## src/rtl/cpu_run_ctrl.sv

```systemverilog
// cpu_run_ctrl: run controller and result monitor for the CPU_pl pipeline.
// It sequences the CPU reset, runs the CPU until it sits on a halt self-loop
// (pc_next == pc repeated HALT_REPEAT times) or MAX_CYCLES elapse. Then it parks
// the CPU in reset and reports the cycle count, the halt/timeout status and an
// optional alu_result signature.
// Optional feature macro: CPU_RUN_SIG_EN (enables the alu_result signature;
// when undefined, sig is tied to zero).
// Control protocol: start is a single-cycle request, honoured only in IDLE or
// DONE; rst has priority over start in the same cycle.
module cpu_run_ctrl #(
    parameter int WIDTH       = 32,
    parameter int CNT_W       = 16,
    parameter int RST_CYCLES  = 2,
    parameter int HALT_REPEAT = 4,
    parameter int MAX_CYCLES  = 50
) (
    input  logic             clk,
    input  logic             rst,
    input  logic             start,
    output logic             cpu_rst,
    input  logic [WIDTH-1:0] pc,
    input  logic [WIDTH-1:0] pc_next,
    input  logic [WIDTH-1:0] alu_result,
    output logic             running,
    output logic             done,
    output logic             halted,
    output logic [CNT_W-1:0] cycle_count,
    output logic [WIDTH-1:0] sig,
    output logic [1:0]       dbg_state
);

    localparam int RC_W = $clog2(RST_CYCLES + 1);
    localparam int HC_W = $clog2(HALT_REPEAT + 1);
    localparam logic [RC_W-1:0]  RST_LOAD = RC_W'(RST_CYCLES);
    localparam logic [HC_W-1:0]  HALT_TGT = HC_W'(HALT_REPEAT);
    localparam logic [CNT_W-1:0] MAX_CNT  = CNT_W'(MAX_CYCLES);

    typedef enum logic [1:0] {
        S_IDLE  = 2'd0,
        S_RESET = 2'd1,
        S_RUN   = 2'd2,
        S_DONE  = 2'd3
    } state_t;

    state_t           state_q, state_d;
    logic [RC_W-1:0]  rst_cnt_q, rst_cnt_d;
    logic [HC_W-1:0]  halt_cnt_q, halt_cnt_d;
    logic [CNT_W-1:0] cnt_q, cnt_d;
    logic             cpu_rst_q, cpu_rst_d;
    logic             running_q, running_d;
    logic             done_q, done_d;
    logic             halted_q, halted_d;
    logic             launch;
    logic             halt_now;
    logic             tmo_now;

    // State register and registered outputs; rst abandons any run and parks the CPU.
    always_ff @(posedge clk) begin
        if (rst) begin
            state_q    <= S_IDLE;
            rst_cnt_q  <= '0;
            halt_cnt_q <= '0;
            cnt_q      <= '0;
            cpu_rst_q  <= 1'b1;
            running_q  <= 1'b0;
            done_q     <= 1'b0;
            halted_q   <= 1'b0;
        end else begin
            state_q    <= state_d;
            rst_cnt_q  <= rst_cnt_d;
            halt_cnt_q <= halt_cnt_d;
            cnt_q      <= cnt_d;
            cpu_rst_q  <= cpu_rst_d;
            running_q  <= running_d;
            done_q     <= done_d;
            halted_q   <= halted_d;
        end
    end

    // Next-state and next-output logic; everything holds unless a state acts on it.
    always_comb begin
        state_d    = state_q;
        rst_cnt_d  = rst_cnt_q;
        halt_cnt_d = halt_cnt_q;
        cnt_d      = cnt_q;
        cpu_rst_d  = cpu_rst_q;
        running_d  = running_q;
        done_d     = done_q;
        halted_d   = halted_q;
        launch     = 1'b0;
        halt_now   = 1'b0;
        tmo_now    = 1'b0;
        case (state_q)
            S_IDLE, S_DONE: begin
                // CPU stays parked; a start launches a fresh run with cleared results.
                cpu_rst_d = 1'b1;
                running_d = 1'b0;
                if (start) begin
                    launch     = 1'b1;
                    state_d    = S_RESET;
                    rst_cnt_d  = RST_LOAD;
                    halt_cnt_d = '0;
                    cnt_d      = '0;
                    done_d     = 1'b0;
                    halted_d   = 1'b0;
                end
            end
            S_RESET: begin
                // Last reset cycle drops cpu_rst and raises running on the same edge.
                cpu_rst_d = 1'b1;
                if (rst_cnt_q <= RC_W'(1)) begin
                    state_d   = S_RUN;
                    cpu_rst_d = 1'b0;
                    running_d = 1'b1;
                end else begin
                    rst_cnt_d = rst_cnt_q - RC_W'(1);
                end
            end
            S_RUN: begin
                if (cnt_q != '1) begin
                    cnt_d = cnt_q + CNT_W'(1);
                end
                if (pc_next == pc) begin
                    halt_cnt_d = halt_cnt_q + HC_W'(1);
                end else begin
                    halt_cnt_d = '0;
                end
                halt_now = (halt_cnt_d == HALT_TGT);
                tmo_now  = (cnt_d == MAX_CNT);
                // Halt takes priority when it coincides with the timeout.
                if (halt_now || tmo_now) begin
                    state_d   = S_DONE;
                    cpu_rst_d = 1'b1;
                    running_d = 1'b0;
                    done_d    = 1'b1;
                    halted_d  = halt_now;
                end
            end
            default: begin
                state_d = S_IDLE;
            end
        endcase
    end

`ifdef CPU_RUN_SIG_EN
    logic [WIDTH-1:0] sig_q, sig_d;

    // Signature: cleared at launch, rotate-left-1 then XOR alu_result every RUN cycle.
    always_comb begin
        sig_d = sig_q;
        if (launch) begin
            sig_d = '0;
        end else if (state_q == S_RUN) begin
            sig_d = {sig_q[WIDTH-2:0], sig_q[WIDTH-1]} ^ alu_result;
        end
    end

    // Signature register; frozen outside RUN.
    always_ff @(posedge clk) begin
        if (rst) begin
            sig_q <= '0;
        end else begin
            sig_q <= sig_d;
        end
    end

    assign sig = sig_q;
`else
    logic unused_alu;
    assign unused_alu = ^alu_result;
    assign sig        = '0;
`endif

    assign cpu_rst     = cpu_rst_q;
    assign running     = running_q;
    assign done        = done_q;
    assign halted      = halted_q;
    assign cycle_count = cnt_q;
    assign dbg_state   = state_q;

endmodule

```

## config.mk

```make
export PLATFORM = ihp-sg13g2
export DESIGN_NAME = cpu_run_ctrl
export DESIGN_NICKNAME = d
export VERILOG_FILES = /design/src/rtl/cpu_run_ctrl.sv
export SDC_FILE = /design/constraint.sdc
export NUM_CORES = 1
export LEC_CHECK = 0
export ABC_CLOCK_PERIOD_IN_PS = 3500
export BUFFER_PORTS_ARGS = -buffer_cell sg13g2_buf_2
export CORE_MARGIN = 24
export CORE_UTILIZATION = 48
export CTS_CLUSTER_DIAMETER = 120
export DETAILED_ROUTE_END_ITERATION = 16
export MAX_ROUTING_LAYER = Metal4
export PLACE_DENSITY = 0.84
export SLEW_MARGIN = 10
export SYNTH_ARGS = -nofsm -noshare
export SYNTH_HDL_FRONTEND = slang
export SYNTH_SLANG_ARGS = --single-unit
```

## constraint.sdc

```tcl
create_clock -name clk -period 3.5 [get_ports clk]
set_clock_uncertainty 0.2 [all_clocks]
set_input_delay 1.05 -clock clk [delete_from_list [all_inputs] [get_ports clk]]
set_output_delay 1.05 -clock clk [all_outputs]
set_load 0.005 [all_outputs]
```

# Yosys cells after proc, flatten, opt, wreduce, memory -nomap -nowiden
# Index checks and enable logic that the tools add are counted.
# Widths: inputs -> output; s select.
dict set report totals {
  ff_bits 27
  wordCells 58
  output_inout_bits 54
  inputBits 99
}
dict set report op_classes {
  n_lt_le_gt_ge 1
  n_mux 25
  reduce_logical 10
  eq_ne 11
  addsub 3
}
# operator count
set op_table {}
lappend op_table {{$mux 16} 3}
lappend op_table {{$eq 32x32->1} 1}
lappend op_table {{$pmux 16 s2} 1}
lappend op_table {{$add 16x1->16 const B} 1}
lappend op_table {{$eq 16x6->1 const B} 1}
lappend op_table {{$ne 16x16->1 const B} 1}
lappend op_table {{$mux 2} 5}
lappend op_table {{$mux 3} 3}
lappend op_table {{$reduce_and 3->1} 3}
lappend op_table {{$ne 2x2->1 const B} 4}
lappend op_table {{$mux 1} 6}
lappend op_table {{$pmux 1 s3} 2}
lappend op_table {{$pmux 2 s3} 1}
lappend op_table {{$pmux 3 s2} 1}
lappend op_table {{$eq 2x2->1 const B} 2}
lappend op_table {{$pmux 1 s2} 2}
lappend op_table {{$pmux 2 s2} 1}
lappend op_table {{$reduce_and 2->1} 2}
lappend op_table {{$reduce_bool 2->1} 2}
lappend op_table {{$add 3x1->3 const B} 1}
lappend op_table {{$eq 3x3->1 const B} 1}
lappend op_table {{$eq 2x1->1 const B} 1}
lappend op_table {{$le 2x1->1 const B} 1}
lappend op_table {{$logic_not 2->1} 1}
lappend op_table {{other kinds (3)} 3}

# Depth between registers and ports, before layout
dict set report depth {
  ltp_word 7
  ltp_mapped 7
}

# Worst setup path after synthesis
# Ideal clock, no wire load.
dict set report synth_path {
  kind {input to register}
  start {in pc_next[9]}
  end {reg done_q, in the netlist done}
  arrival_time_ns 1.854
  stages 5
  setup_ns 0.141
  slack_ns 1.305
  path_cell_list {xnor2_1 > nand4_1 > nor4_2 > nand3_1 > a221oi_1}
}
dict set report synth_between {
  elab_chain_cells 7
}
# item line_no
set synth_lines {}
lappend synth_lines {{start: declaration} 22} ;# input logic [WIDTH-1:0] pc_next,
lappend synth_lines {{$eq 32x32->1} 123} ;# if (pc_next == pc) begin
lappend synth_lines {{$mux 3} 123}
lappend synth_lines {{$mux 3} 93} ;# case (state_q)
lappend synth_lines {{$eq 3x3->1} 128} ;# halt_now = (halt_cnt_d == HALT_TGT);
lappend synth_lines {{$logic_or 1x1->1} 131} ;# if (halt_now || tmo_now) begin
lappend synth_lines {{$ne 2x2->1 (no line)} --}
lappend synth_lines {{$reduce_and 3->1 (no line)} --}
lappend synth_lines {{end signal: assignment} 75} ;# done_q <= done_d;
lappend synth_lines {{end: declaration} 51} ;# logic done_q, done_d;
# No other way between the ends. The select of a mux whose other input is x is not followed.
# A chain may end at the register's enable or synchronous reset.

# Final worst setup path
dict set report layout_path {
  start {in pc_next[19]}
  end {reg done_q, in the netlist done}
}
# The elaborated chain is that of the path after synthesis.

==> results.cfg <==
[setup_path]
r2r_slack_ps = 1590
worstReg2RegStart = cycle_count[3]$_SDFFE_PP0P_
critical_path.endpoint_type = flop
critical_path_required_ps = 3350
critical_setup_path_kind = in2reg
setup.worst_path.start_class = input pin
path_max_fanout = 7
worst_ep_arrival_time_ps = 2150
worstReg2RegEnd = cycle_count[4]$_SDFFE_PP0P_
worst_r2r_path_depth = 6

[layout]
final_net_count = 491
num_antenna_cells = 0
final_util_pct = 65.7
syn2layout_area_growth_pct = 29.2
drive_above_1_share_pct = 25.1

[die]
die_w_um = 136
floorplan.io_pins = 153
die-height_um = 136
die-area_um2 = 18400
core_area_um2 = 7260
taps = 0
num_rows = 22
starting_density_of_the_core_pct = 50.8

[timing]
period_share_pct = 65.7
setup_repair_after_global_routing_missed_its_margin = false
timing.final.hold_violations = 0
fmaxAchievable_mhz = 435
final_period_minus_worst_setup_slack_ps = 2300
slew_viol_final = 0
drv_fanout = 0
final-setup-viol-count = 0
worst_slew_pin_slew_ps = 420
max-slew-margin-rel_pct = 83.3
setup-tns-final_ps = 0

[synth]
syn_inst = 269
syn_area_per_cell_um2 = 13.7
synth_warnings = 1
yosys-top-cells-area = sg13g2_dfrbpq_1, sg13g2_xnor2_1, sg13g2_buf_1
synth_top_area_cell = sg13g2_dfrbpq_1
fraction_of_post_synthesis_cell_area_in_the_top_cell_type_by_area_pct = 35.8
synth_area_um2 = 3690
sequential_fraction_of_the_synthesis_area_pct = 35.8
synth_cell_type_count = 29
yosys_register_bits = 27

[clocking]
cts_hold_buf = 0
cts.path.max_buffers = 2
cts_tree = done
cts.root.buffer_cell = sg13g2_buf_4
cts.clk_slew.worst_paths_ps = 50
cts_sinks = 27
cts.htree.levels = 2
worst_skew_pair.late_latency_ps = 200
cts_repair_resize_count = 0
cts-buffers-inserted = 5
cts.repair_timing.setup_buffer_count = 0

[drt]
drt-pass1-iter-count = 4
route.final.wire_length_um = 9990
routed_wire_length_per_instance_um = 25.5
vias = 2068
viasPerCell = 5.29
drc = 0
number_of_nets_with_antenna_violations_after_detailed_routing = 0
drtIter0Drc = 100

[min_path]
hold-path-cell-count = 2
hold_end = rst_cnt_q[0]$_SDFFE_PP0P_
hold_path_startpoint = rst_cnt_q[0]$_SDFFE_PP0P_
worstHoldPathType = reg2reg

[power_and_ir_drop]
p_per_area_nw_per_um2 = 143
power.sequential.fraction_pct = 63.8
p_sw_w = 0.000145
clockPowerShare_pct = 17.5
p_leak_nw = 174
power.share.switching_pct = 21.2
comb_power_share_pct = 18.8
power.ir.vdd_worst_mv = 1.58
int_pwr_w = 0.000538

[grt]
gr-usage-all-layers_pct = 10.2
overflow = 0
antenna_found_initial = 0
grt_pass1_wl_um = 14900
first_global_vias = 2179
grt_max_degree = 9

[flow_run]
cap_violations = 0

[placement]
port_buffers = 88
hpwlAfterDp_um = 8530
gpl.final_weighted_congestion = 0.749

[status]
outcome = finished, final reports clean
[Yosys cell counts, drive strengths merged]
cell	number
o21ai	15
mux2	1
and2	3
inv	9
buf	40
tielo	1
nand3	10
nor2b	6
nand4	19
a21oi	25
xnor2	33
and4	3
nand2	20
dfrbpq	27
a21o	3
nand2b	6
tiehi	1
nor4	8
nand3b	2
or2	1
a221oi	3
a22oi	6
and3	1
nor3	11
nor2	15
[how the worst max path moves through the flow]
stage	end	start	slack (ps)	cells past startpoint
after detailed placement	done$_SDFFE_PP0P_	pc_next[11]	1040	6
after floorplan	done$_SDFFE_PP0P_	pc_next[9]	1300	5
after CTS	done$_SDFFE_PP0P_	pc_next[11]	1220	6
after global routing	done$_SDFFE_PP0P_	pc[20]	1100	6
final	done$_SDFFE_PP0P_	pc_next[19]	1200	6
after global placement	dbg_state[0]$_SDFFE_PP0P_	pc_next[2]	1090	6
[through the flow]
stage	worst slack, ps	area, um2	total power [W]	hold slack (ps)	std cells
after floorplan	1300	4110	0.000519	81.7	326
after global placement	1090	4690	0.000561	98.2	385
after detailed placement	1040	4690	0.000565	105	385
after CTS	1220	4770	0.000683	119	391
after global routing	1100	4770	0.000713	145	391
final	1200	4770	0.000683	114	391
[registers in the layout, indices dropped and copies added (netlist names)]
name         flops
cycle_count     16
halt_cnt_q       3
dbg_state        2
rst_cnt_q        2
cpu_rst          1
done             1
halted           1
running          1
[routing by layer]
metal | vias up | routed length, um | track usage, %
Metal2 | 914 | 5590 | 19.3
Metal5 | - | 0 | -
Metal1 | 1123 | - | -
Metal3 | 31 | 4280 | 10.9
Metal4 | 0 | 121 | 0
[logic make-up after synthesis]
| logic type | synth area share, % |
|---|---|
| buf+inv | 9.24 |
| other cells | 0.393 |
| xor+xnor | 13.0 |
| mux | 0.491 |
| flops | 35.8 |
| simple gates | 27.3 |
| compound gates | 13.8 |
[cell type report]
cell class / instances / area, um2
inverter: 9 / 49.0
tie: 59 / 428
sequential: 27 / 1320
multi-input combinational: 191 / 2010
timing repair buffer: 99 / 878
fill: 391 / 2490
clock buffer: 5 / 72.6
clock inverter: 1 / 5.44
[critical path, stage by stage]
cell	delay [ps]
sg13g2_buf_2	60
sg13g2_xnor2_1	90
sg13g2_nand4_1	160
sg13g2_nor4_2	350
sg13g2_nand3_1	260
sg13g2_a221oi_1	190
[power by group through the flow]
stage / Combinational (W) / Clock [W] / Sequential, W
after floorplan: 0.0000800 / 0 / 0.000440
after global placement: 0.000120 / 0 / 0.000441
after detailed placement: 0.000124 / 0 / 0.000442
after CTS: 0.000124 / 0.000123 / 0.000435
after global routing: 0.000143 / 0.000134 / 0.000436
final: 0.000128 / 0.000119 / 0.000436
[cell usage in the layout (no fill, tap or decap), types with 2 or more instances in the layout]
| cell | n |
|---|---|
| sg13g2_nor3_1 | 11 |
| sg13g2_inv_1 | 10 |
| sg13g2_buf_1 | 11 |
| sg13g2_nor2_1 | 15 |
| sg13g2_dfrbpq_1 | 27 |
| sg13g2_nor4_1 | 5 |
| sg13g2_nor2b_1 | 5 |
| sg13g2_tiehi | 27 |
| sg13g2_and2_1 | 3 |
| sg13g2_nand3_1 | 10 |
| sg13g2_buf_4 | 5 |
| sg13g2_a22oi_1 | 6 |
| sg13g2_buf_2 | 88 |
| sg13g2_nand2_1 | 20 |
| sg13g2_a21o_1 | 3 |
| sg13g2_nand3b_1 | 2 |
| sg13g2_xnor2_1 | 33 |
| sg13g2_a21oi_1 | 25 |
| sg13g2_nand4_1 | 19 |
| sg13g2_a221oi_1 | 3 |
| sg13g2_nand2b_1 | 5 |
| sg13g2_and4_1 | 3 |
| sg13g2_nor4_2 | 3 |
| sg13g2_tielo | 32 |
| sg13g2_o21ai_1 | 15 |
(Power assumes the default switching activity.)
